## src/rtl/inst_fetch_unit.sv

```systemverilog
// MIPS fetch stage: owns the PC, fetches one instruction per request/response
// transaction, holds it for decode and computes the next PC at the handshake.
module inst_fetch_unit #(
  parameter logic [31:0] RESET_PC = 32'h0000_3000
) (
  input  logic        clk,
  input  logic        rst,
  output logic        IMemReq,
  output logic [31:0] IMemAddr,
  input  logic        IMemValid,
  input  logic [31:0] IMemData,
  output logic        InstValid,
  input  logic        InstReady,
  input  logic [1:0]  NPCOp,
  input  logic        BranchTaken,
  input  logic [31:0] RegTarget,
  output logic [31:0] PC,
  output logic [31:0] Instruction,
  output logic [5:0]  Opcode,
  output logic [4:0]  Rs,
  output logic [4:0]  Rt,
  output logic [4:0]  Rd,
  output logic [4:0]  Shamt,
  output logic [5:0]  Funct,
  output logic [15:0] Immediate16,
  output logic [25:0] JumpIndex,
  output logic        AddrError,
  output logic [2:0]  dbg_state
);

  // Handshakes:
  //   fetch:      IMemReq is a one-cycle pulse in REQ; the response is taken on
  //               any cycle in WAIT where IMemValid=1 (IMemValid elsewhere is ignored).
  //   downstream: a transfer happens on a rising edge where InstValid && InstReady;
  //               NPCOp/BranchTaken/RegTarget are sampled on that same edge.
  typedef enum logic [2:0] {
    IDLE  = 3'd0,
    REQ   = 3'd1,
    WAIT  = 3'd2,
    HOLD  = 3'd3,
    FAULT = 3'd4
  } state_t;

  state_t      state;
  state_t      state_nxt;
  logic        misaligned;
  logic        handshake;
  logic        resp_take;
  logic [31:0] pc4;
  logic [31:0] br_off;
  logic [31:0] next_pc;

  assign misaligned = (PC[1:0] != 2'b00);
  assign handshake  = (state == HOLD) && InstReady;
  assign resp_take  = (state == WAIT) && IMemValid;

  always_ff @(posedge clk or posedge rst) begin
    if (rst) state <= IDLE;
    else     state <= state_nxt;
  end

  always_comb begin
    state_nxt = state;
    case (state)
      IDLE:    state_nxt = REQ;
      REQ:     state_nxt = misaligned ? FAULT : WAIT;
      WAIT:    if (IMemValid) state_nxt = HOLD;
      HOLD:    if (InstReady) state_nxt = REQ;
      FAULT:   state_nxt = FAULT;
      default: state_nxt = IDLE;
    endcase
  end

  assign IMemReq   = (state == REQ) && !misaligned;
  assign IMemAddr  = PC;
  assign InstValid = (state == HOLD);
  assign AddrError = (state == FAULT);
  assign dbg_state = state;

  // Next-PC selection; register jumps pass through so a bad target faults in REQ.
  assign pc4    = PC + 32'd4;
  assign br_off = {{14{Immediate16[15]}}, Immediate16, 2'b00};

  always_comb begin
    next_pc = pc4;
    case (NPCOp)
      2'b00: next_pc = pc4;
      2'b01: next_pc = BranchTaken ? (pc4 + br_off) : pc4;
      2'b10: next_pc = {pc4[31:28], JumpIndex, 2'b00};
      2'b11: next_pc = RegTarget;
      default: next_pc = pc4;
    endcase
  end

  always_ff @(posedge clk or posedge rst) begin
    if (rst) begin
      PC          <= RESET_PC;
      Instruction <= 32'h0;
    end else begin
      if (resp_take) Instruction <= IMemData;
      if (handshake) PC          <= next_pc;
    end
  end

  assign Opcode      = Instruction[31:26];
  assign Rs          = Instruction[25:21];
  assign Rt          = Instruction[20:16];
  assign Rd          = Instruction[15:11];
  assign Shamt       = Instruction[10:6];
  assign Funct       = Instruction[5:0];
  assign Immediate16 = Instruction[15:0];
  assign JumpIndex   = Instruction[25:0];

endmodule

```

## config.mk

```make
export PLATFORM = ihp-sg13g2
export DESIGN_NAME = inst_fetch_unit
export DESIGN_NICKNAME = d
export VERILOG_FILES = /design/src/rtl/inst_fetch_unit.sv
export SDC_FILE = /design/constraint.sdc
export NUM_CORES = 1
export LEC_CHECK = 0
export BUFFER_PORTS_ARGS = -buffer_cell sg13g2_buf_2
export CAP_MARGIN = 10
export CORE_MARGIN = 17
export CORE_UTILIZATION = 59
export CTS_CLUSTER_SIZE = 5
export DETAILED_ROUTE_END_ITERATION = 10
export PLACE_DENSITY = 0.89
export SYNTH_ARGS = -nofsm -noshare
export SYNTH_HDL_FRONTEND = slang
export SYNTH_SLANG_ARGS = --single-unit
```

## constraint.sdc

```tcl
create_clock -name clk -period 3.8 [get_ports clk]
set_input_delay 0.19 -clock clk [delete_from_list [all_inputs] [get_ports clk]]
set_output_delay 0.19 -clock clk [all_outputs]
set_load 0.005 [all_outputs]
```

==> results.py, run 1 <==
metrics = {
    "run_status": {
        "outcome": "complete, but fails checks",
        "violations": "max-fanout violations",
    },
    "clock_tree": {
        "postCtsResizedCells": 0,
        "cts_buffers": 17,
        "clock_path_buffers": 2,
        "clkLatencyLatePin_ns": 0.31,
        "clkSinkCount": 67,
        "cts_root_buf": "buf_8",
        "htreeDepth": 4,
        "path_clk_slew_ns": 0.03,
        "cts_setup_buffers": 0,
        "ctsHoldBuffers": 0,
        "cts_tree": "done",
    },
    "die": {
        "io_pins": 247,
        "initial_core_util": 0.602,
        "die_x_um": 180,
        "die_h_um": 180,
        "placeableCoreArea_um2": 21000,
        "n_tap_cell": 0,
        "fp.dieArea_um2": 32500,
        "fp-row-count": 38,
    },
    "cells_and_area": {
        "antenna_cells": 0,
        "most-common-layout-cells": "buf_2, buf_1, nor2_1, nand2_1, o21ai_1",
        "syn_to_final_growth_pct": 18.0,
        "nNetsFinal": 1264,
        "drive_gt1_frac": 0.237,
        "final_common_cell": "buf_2",
    },
    "grt": {
        "grt_pass1_vias": 7476,
        "gr-total-overflow": 0,
        "track_usage": 0.137,
        "grt_pass1_wl_um": 52500,
        "grt_max_degree": 17,
        "antenna_found_initial": 0,
        "use_metal3": 0.219,
        "grt.metal4_usage": 0.00494,
        "busiest_layer": "Metal2",
        "grt.metal2_usage": 0.338,
    },
    "route": {
        "first_pass_iters": 5,
        "drt_iter0_drc": 588,
        "postRouteWirelength_um": 34500,
        "vias": 7997,
        "ant_nets": 0,
        "vias_per_cell": 6.64,
        "wl_per_cell_um": 28.7,
        "drc": 0,
    },
    "placement": {
        "place_hpwl_um": 26900,
        "io_buffers": 246,
        "place.gp.congestion": 0.607,
    },
    "worst_setup_path": {
        "arrival_ns": 3.15,
        "worst-path-buf-inv": 0,
        "crit_family": "simple AND/OR/NAND/NOR gates",
        "worstSetupPathType": "flop to flop",
        "crit_start": "IMemAddr[6]",
        "reg2reg_from": "IMemAddr[6]",
        "cpMaxStageDelayCell": "nand4_1",
        "startpoint_type": "flop",
        "max_stage_delay_ns": 0.46,
        "critPathCaptureType": "flop",
        "critPathRequiredTime_ns": 3.97,
        "path_max_fanout": 8,
        "crit_chain": "nand3_1 > nor3_2 > nand4_1 > nor2_1 > nand2_1 > xnor2_1 > and3_1 > nand4_1 > nor3_1 > mux2_1 > mux2_1 > a22oi_1",
    },
    "sta": {
        "setup_tns_ns": 0,
        "hold_viol": 0,
        "tightest_slew_ns": 0.804,
        "drv_fanout": 1,
        "worst_clock_skew_ns": 0.0186,
        "slew_violations": 0,
        "rsz0062_at_grt": "false",
        "max_freq_mhz": 336,
        "setup_viol": 0,
        "hold_slack_ns": 0.0409,
        "fin_crit_ns": 2.98,
        "final.period_utilization": 0.784,
        "slew_headroom": 0.679,
    },
    "yosys": {
        "netlist.area_leader.share": 0.260,
        "synth.avg_cell_area_um2": 12.4,
        "yosys.area.top_type": "dfrbpq_1",
        "synth_cell_types": 40,
        "synth_area_um2": 12600,
        "synth_nets": 1092,
        "ys_top_cells_by_area": "dfrbpq_1, buf_1, mux2_1",
        "syn_inst": 1021,
        "ys_ff_latch": 67,
        "seq_area_frac_synth": 0.260,
        "yosys_warnings": 1,
    },
    "pwr": {
        "power_mw": 5.30,
        "p_leak_nw": 480,
        "ir_worst_vdd_uv": 8080,
        "power_density_nw_per_um2": 356,
    },
    "min_path": {
        "hp-class": "input port to flop",
        "hp-start": "IMemData[6]",
    },
    "flow_run": {
        "cap_viol_max_count": 0,
    },
}
synthesized netlist by cell type, drive strengths merged:
| cell | number |
|---|---|
| xnor2 | 41 |
| nor2b | 9 |
| nor4 | 21 |
| nand2 | 85 |
| xor2 | 13 |
| mux4 | 3 |
| o21ai | 82 |
| inv | 44 |
| nand3 | 27 |
| nor3 | 41 |
| and3 | 11 |
| a21o | 17 |
| and2 | 26 |
| dfrbpq | 67 |
| mux2 | 51 |
| and4 | 5 |
| or3 | 7 |
| or4 | 7 |
| nand4 | 23 |
| nor2 | 85 |
| nand3b | 9 |
| a22oi | 30 |
| buf | 195 |
| or2 | 7 |
| nand2b | 26 |
| a221oi | 20 |
| a21oi | 69 |
worst min-delay path, stage by stage:
cell and delay, ns:
buf_2 0.06, nand2_1 0.03, o21ai_1 0.04
final cells by class:
cell class | count | area (um^2)
fillers | 1017 | 6060
multi-input cells | 715 | 7580
flip-flops and latches | 67 | 3280
clock buffers | 17 | 749
repair buffers | 348 | 2970
clock inverters | 13 | 70.8
inverters | 44 | 243
final timing paths:
path                       cells past startpoint               to  slack (ns)
setup / recovery                              12     IMemAddr[30]        0.82
hold / removal                                 3   Instruction[6]        0.04
setup reg to reg                              12     IMemAddr[30]        0.82
hold reg to reg                                1  Instruction[30]        0.33
max in group asynchronous                      6     IMemAddr[15]        2.63
min in group asynchronous                      2  Instruction[31]        0.19
registers in the layout, summed over array words and instances, names as in the netlist:
register	count
IMemAddr	32
dbg_state	3
Instruction	32
stage by stage:
| step | instances | util | worst slack [ns] | instance area (um^2) |
|---|---|---|---|---|
| global placement | 1174 | 0.672 | 1.08 | 14100 |
| global route | 1204 | 0.711 | 0.549 | 14900 |
| floorplan | 1021 | - | 1.58 | 12600 |
| finish | 1204 | 0.711 | 0.820 | 14900 |
| detailed placement | 1174 | 0.672 | 0.952 | 14100 |
| CTS | 1204 | 0.711 | 0.907 | 14900 |
power breakdown:
group          internal (mW)  switching [mW]  total, mW
Sequential              1.42           0.285       1.70
Clock                  0.640           0.284      0.925
Combinational           1.23            1.45       2.68
routing by layer:
metal,up-vias,routed length [um]
Metal1,3830,-
Metal2,3642,15800
Metal3,511,15800
Metal4,14,2760
Metal5,-,135
kinds of logic after synthesis:
family | Yosys count | share of synthesized area
AO/OA/AOI/OAI | 218 | 0.175
XOR/XNOR | 54 | 0.0621
buffers and inverters | 239 | 0.140
flip-flops | 67 | 0.260
multiplexers | 54 | 0.0824
AND/OR/NAND/NOR | 389 | 0.281
Power figures use the tool's default switching activity.
==> run 2: changes to the inputs <==
--- a/config.mk
+++ b/config.mk
@@ -5,13 +5,14 @@
 export SDC_FILE = /design/constraint.sdc
 export NUM_CORES = 1
 export LEC_CHECK = 0
+export ABC_AREA = 1
 export BUFFER_PORTS_ARGS = -buffer_cell sg13g2_buf_2
 export CAP_MARGIN = 10
 export CORE_MARGIN = 17
-export CORE_UTILIZATION = 59
+export CORE_UTILIZATION = 46
 export CTS_CLUSTER_SIZE = 5
 export DETAILED_ROUTE_END_ITERATION = 10
-export PLACE_DENSITY = 0.89
+export PLACE_DENSITY = 0.78
 export SYNTH_ARGS = -nofsm -noshare
 export SYNTH_HDL_FRONTEND = slang
 export SYNTH_SLANG_ARGS = --single-unit
==> constraint.sdc (replaced) <==
create_clock -name clk -period 2.45 [get_ports clk]
set_input_delay 0.1225 -clock clk [delete_from_list [all_inputs] [get_ports clk]]
set_output_delay 0.1225 -clock clk [all_outputs]
set_load 0.005 [all_outputs]
==> run 2 against run 1 <==
Effect of this change: clock power grew 56%; highest routed layer unchanged; synthesized cell count is 21% lower; register-to-register slack got worse by 1.6 ns; the run ends with max-fanout violations, negative setup slack unresolved; routed wire length down 4.9%; critical path depth up 23; total power up 58%; die area shrank 0.32%.
==> results.py, run 2 <==
metrics = {
    "clock_tree": {
        "cts_root_buf": "buf_8",
        "clock_path_buffers": 2,
        "cts_buffers": 17,
        "clkSinkCount": 67,
        "htreeDepth": 4,
        "cts_tree": "done",
        "clkLatencyLatePin_ns": 0.30,
        "path_clk_slew_ns": 0.03,
    },
    "yosys": {
        "synth_cell_types": 28,
        "synth_area_um2": 9810,
        "ys_top_cells_by_area": "dfrbpq_1, buf_1, nand2_1",
        "seq_area_frac_synth": 0.335,
        "yosys_warnings": 1,
        "synth.avg_cell_area_um2": 12.1,
        "ys_ff_latch": 67,
        "synth.most_common_cell": "buf_1",
        "syn_inst": 807,
        "netlist.area_leader.share": 0.335,
        "yosys.area.top_type": "dfrbpq_1",
        "synth_commonest_cells": "buf_1, nand2_1, inv_1, nor2_1, a21oi_1",
        "synth-main-ff-cell": "dfrbpq_1",
        "synth_nets": 878,
    },
    "worst_setup_path": {
        "worstSetupPathType": "flop to flop",
        "reg2reg_to": "IMemAddr[16]",
        "crit_top_cell": "buf_1",
        "path_max_fanout": 2,
        "arrival_ns": 3.42,
        "crit_start": "IMemAddr[4]",
        "critPathRequiredTime_ns": 2.61,
        "r2r_cells": 35,
        "r2r_slack_ns": -0.81,
        "critPathCapture": "IMemAddr[16]",
        "reg2reg_from": "IMemAddr[4]",
        "startpoint_type": "flop",
        "critPathCaptureType": "flop",
        "max_stage_delay_ns": 0.18,
        "cpMaxStageDelayCell": "dfrbpq_1",
    },
    "cells_and_area": {
        "most-common-layout-cells": "buf_1, buf_2, inv_1, dfrbpq_1, a21oi_1",
        "nNetsFinal": 1360,
        "final_cells": 1300,
        "design_area_um2": 15000,
        "syn_to_final_growth_pct": 52.9,
        "drive_gt1_frac": 0.300,
        "fin_util": 0.718,
        "antenna_cells": 0,
        "final_common_cell": "buf_1",
    },
    "route": {
        "vias_per_cell": 5.68,
        "first_pass_iters": 5,
        "drc": 0,
        "postRouteWirelength_um": 32800,
        "wl_per_cell_um": 25.3,
        "ant_nets": 0,
        "drt_iter0_drc": 680,
        "vias": 7388,
    },
    "placement": {
        "dp.cells": 1141,
        "pre_cts_slack_ns": -0.612,
        "place_hpwl_um": 21700,
        "postPlaceCellArea_um2": 12700,
        "io_buffers": 246,
        "place.gp.congestion": 0.564,
    },
    "min_path": {
        "hp-class": "input port to flop",
    },
    "pwr": {
        "power_density_nw_per_um2": 558,
        "p_leak_nw": 498,
        "ir_worst_vdd_uv": 12700,
    },
    "die": {
        "n_tap_cell": 0,
        "io_pins": 247,
        "die_h_um": 180,
        "placeableCoreArea_um2": 20900,
        "fp-row-count": 38,
        "initial_core_util": 0.469,
        "fp.dieArea_um2": 32400,
        "die_x_um": 180,
    },
    "sta": {
        "tightest_slew_ns": 0.551,
        "setup_viol": 17,
        "slew_headroom": 0.780,
        "hold_viol": 0,
        "fin_crit_ns": 3.26,
        "max_freq_mhz": 307,
        "setup_ws_ns": -0.810,
        "final.period_utilization": 1.33,
        "worst_clock_skew_ns": 0.00903,
        "rsz0062_at_grt": "true",
        "slew_violations": 0,
        "drv_fanout": 1,
    },
    "grt": {
        "grt_pass1_vias": 6887,
        "grt_pass1_wl_um": 47800,
        "track_usage": 0.130,
        "gr-total-overflow": 0,
        "grt_max_degree": 17,
        "antenna_found_initial": 0,
    },
    "run_status": {
        "violations": "max-fanout violations, negative setup slack",
        "outcome": "complete, but fails checks",
    },
    "flow_run": {
        "cap_viol_max_count": 0,
    },
}
run 2: worst min-delay path by stage:
stage,startpoint,to,depth (start not counted)
after floorplan,RegTarget[0],IMemAddr[0],2
after global placement,RegTarget[1],IMemAddr[1],3
after detailed placement,RegTarget[1],IMemAddr[1],3
after CTS,IMemData[17],Instruction[17],2
after global routing,IMemData[25],Instruction[25],2
final,IMemData[26],Instruction[26],2
run 2: timing repair:
| item | 4_1_cts | 5_1_grt |
|---|---|---|
| pin swaps | 39 | 59 |
| setup endpoints to repair | 11 | 19 |
| setup buffers | 141 | 50 |
| hold buffers | 18 | 3 |
| resized for setup | 30 | 71 |
| endpoints found under the hold margin | 18 | 3 |
run 2: critical path, delay by kind of cell, from the launching register on:
kind                      cells  cell delay (ns)
AOI/OAI and AO/OA             2             0.16
xor gates and xnor gates      1             0.11
buffers and inverters        23             1.76
DFF                           1             0.18
and+or+nand+nor               9             0.95
run 2: final cells by class:
| type | count | area [um^2] |
|---|---|---|
| timing repair buffer | 600 | 5160 |
| sequential | 67 | 3280 |
| multi-input combinational | 512 | 5210 |
| fill | 953 | 5900 |
| inverter | 91 | 517 |
| clock inverter | 13 | 70.8 |
| clock buffer | 17 | 749 |
run 2: layer usage:
layer	track usage	wire, um	vias to the layer above
Metal5	0	6	-
Metal3	0.181	12800	447
Metal2	0.345	17200	3379
Metal1	-	-	3558
Metal4	0.0153	2900	4
run 2: power breakdown:
part | internal [mW] | switching, mW
registers | 2.05 | 0.295
clock network | 0.992 | 0.453
logic | 2.25 | 2.33
run 2: logic make-up (layout without fill, tap and decap cells):
logic type      Yosys count  in the layout  synth area share
buf+inv                 228            721             0.154
simple gates            268            268             0.225
flops                    67             67             0.335
mux                      19             19            0.0352
compound gates          171            171             0.170
xor+xnor                 54             54            0.0800
run 2: per-stage QoR:
step / TNS, ns / power (mW) / hold WS [ns]
floorplan: -3.29 / 4.37 / 0.226
global placement: -2.63 / 5.89 / 0.297
detailed placement: -3.45 / 5.99 / 0.301
CTS: -6.12 / 7.96 / 0.000835
global route: -11.39 / 8.87 / -0.0113
finish: -8.28 / 8.37 / 0.0163
==> run 3: changes to the inputs <==
--- a/config.mk
+++ b/config.mk
@@ -6,9 +6,9 @@
 export NUM_CORES = 1
 export LEC_CHECK = 0
 export ABC_AREA = 1
-export BUFFER_PORTS_ARGS = -buffer_cell sg13g2_buf_2
+export BUFFER_PORTS_ARGS = -buffer_cell sg13g2_buf_4
 export CAP_MARGIN = 10
-export CORE_MARGIN = 17
+export CORE_MARGIN = 20
 export CORE_UTILIZATION = 46
 export CTS_CLUSTER_SIZE = 5
 export DETAILED_ROUTE_END_ITERATION = 10
==> run 3 against run 2 <==
Effect of this change: the flow still finishes with violations (max-fanout violations, negative setup slack); cell area rose by 13%; via count is 11% higher; cell count up 5.6%; critical endpoint is now IMemAddr[27]; largest cell class is now buffers; die area rose by 6.8%; clock skew rose by 0.00089 ns; critical path depth grew 1; register-to-register slack worse by 0.27 ns; count of clock-buffer cells in the layout unchanged; critical path type unchanged; global-route usage increased by 1.2 points.
==> results.py, run 3 (synthesis results as in run 2) <==
metrics = {
    "cells_and_area": {
        "final_common_cell": "buf_1",
        "drive_gt1_frac": 0.293,
        "design_area_um2": 16900,
        "syn_to_final_growth_pct": 72.8,
        "multi_input_area_um2": 5280,
        "register_area_um2": 3290,
        "final_cells": 1373,
        "antenna_cells": 0,
        "nFillCells": 733,
        "fin_util": 0.833,
        "most-common-layout-cells": "buf_1, buf_4, inv_1, a21oi_1, dfrbpq_1",
        "nNetsFinal": 1433,
    },
    "flow_run": {
        "cap_viol_max_count": 0,
    },
    "route": {
        "postRouteWirelength_um": 39700,
        "vias_per_cell": 5.97,
        "wl_per_cell_um": 28.9,
        "ant_nets": 0,
        "vias": 8190,
        "first_pass_iters": 5,
        "drt_iter0_drc": 674,
        "drc": 0,
    },
    "grt": {
        "antenna_found_initial": 0,
        "gr-total-overflow": 0,
        "grt_pass1_vias": 7462,
        "grt_max_degree": 17,
        "grt_pass1_wl_um": 54800,
        "track_usage": 0.142,
    },
    "sta": {
        "worst_clock_skew_ns": 0.00993,
        "rsz0062_at_grt": "true",
        "hold_viol": 0,
        "setup_ws_ns": -1.08,
        "final.period_utilization": 1.44,
        "drv_fanout": 1,
        "fin_crit_ns": 3.53,
        "slew_headroom": 0.814,
        "setup_viol": 21,
        "tightest_slew_ns": 0.468,
        "slew_violations": 0,
        "max_freq_mhz": 283,
    },
    "run_status": {
        "outcome": "complete, but fails checks",
        "violations": "max-fanout violations, negative setup slack",
    },
    "placement": {
        "postPlaceCellArea_um2": 14000,
        "place_hpwl_um": 23700,
        "dp.cells": 1143,
        "io_buffers": 246,
        "place.gp.congestion": 0.568,
    },
    "worst_setup_path": {
        "path_max_fanout": 2,
        "critPathRequiredTime_ns": 2.61,
        "cpMaxStageDelayCell": "dfrbpq_2",
        "crit_family": "simple AND/OR/NAND/NOR gates",
        "critPathCaptureType": "flop",
        "worst-path-buf-inv": 13,
        "startpoint_type": "flop",
        "crit_top_cell": "buf_1",
        "arrival_ns": 3.70,
        "worstSetupPathType": "flop to flop",
        "max_stage_delay_ns": 0.21,
    },
    "die": {
        "die_h_um": 186,
        "fp-row-count": 37,
        "n_tap_cell": 0,
        "die_x_um": 186,
        "io_pins": 247,
        "initial_core_util": 0.482,
        "placeableCoreArea_um2": 20300,
        "fp.dieArea_um2": 34600,
    },
    "pwr": {
        "power_frac_comb": 0.610,
        "p_sw_frac": 0.374,
        "switchingPower_mw": 3.70,
        "p_leak_nw": 393,
        "ir_worst_vdd_uv": 17900,
        "seqPwrFrac": 0.241,
        "power_density_nw_per_um2": 584,
        "clockPowerShare": 0.149,
        "p_int_mw": 6.20,
    },
    "clock_tree": {
        "cts_tree": "done",
        "cts_buffers": 17,
        "clkLatencyLatePin_ns": 0.31,
        "path_clk_slew_ns": 0.03,
        "cts_root_buf": "buf_8",
        "clock_path_buffers": 2,
        "htreeDepth": 4,
        "clkSinkCount": 67,
    },
    "min_path": {
        "hp-class": "input port to flop",
    },
}
run 3: cell count changes in the layout (fill, tap and decap cells not counted), moves of 8 or more:
cell	previous run	this run
buf_1	298	369
buf_2	274	25
buf_4	0	247
nand2_1	59	51
nand2_2	47	55
run 3: final timing paths:
check	start	end	slack, ns	cells after the start
max in group asynchronous	rst	IMemAddr[10]	1.62	4
max reg2reg	IMemAddr[2]	IMemAddr[27]	-1.08	36
min reg2reg	IMemAddr[0]	IMemAddr[0]	0.33	2
min in group asynchronous	rst	IMemAddr[27]	0.20	2
min	IMemData[14]	Instruction[14]	0.02	3
max	IMemAddr[2]	IMemAddr[27]	-1.08	36
run 3: timing repair:
item	4_1_cts	5_1_grt
hold buffers	13	15
setup endpoints to repair	12	24
setup buffers	196	62
resized for setup	18	89
endpoints found under the hold margin	13	15
pin swaps	17	56
run 3: tightest hold or removal path, delay by kind of cell:
kind / cells / cell delay (ns)
AND/OR/NAND/NOR: 1 / 0.07
AO/OA/AOI/OAI: 1 / 0.04
buffers and inverters: 1 / 0.06
run 3: per-layer routing:
metal	vias up	GRT usage	wire, um
Metal1	3705	-	-
Metal2	3783	0.362	19100
Metal3	675	0.196	15200
Metal4	27	0.0327	5310
Metal5	-	0	99
run 3: layout make-up:
| class | instances | area share |
|---|---|---|
| clock inverter | 13 | 0.00418 |
| clock buffer | 17 | 0.0442 |
| timing repair buffer | 673 | 0.416 |
| sequential | 67 | 0.194 |
| inverter | 91 | 0.0300 |
| multi-input combinational | 512 | 0.312 |
run 3: per-stage QoR:
step           setup WS (ns)  setup TNS, ns  hold slack (ns)  total power, mW
4_1_cts               -0.499          -4.79         0.000143             9.05
3_5_place_dp          -0.556          -3.51            0.298             6.58
3_3_place_gp          -0.479          -2.89            0.297             6.47
6_report               -1.08         -12.19           0.0152             9.90
5_1_grt                -1.23         -14.85          0.00187             10.5
2_1_floorplan         -0.644          -3.29            0.226             4.37
run 3: power groups by stage:
stage | registers, mW | clock network (mW) | logic [mW]
floorplan | 2.32 | 0 | 2.05
global placement | 2.34 | 0 | 4.12
detailed placement | 2.36 | 0 | 4.22
CTS | 2.35 | 1.46 | 5.24
global route | 2.43 | 1.54 | 6.51
finish | 2.38 | 1.48 | 6.04
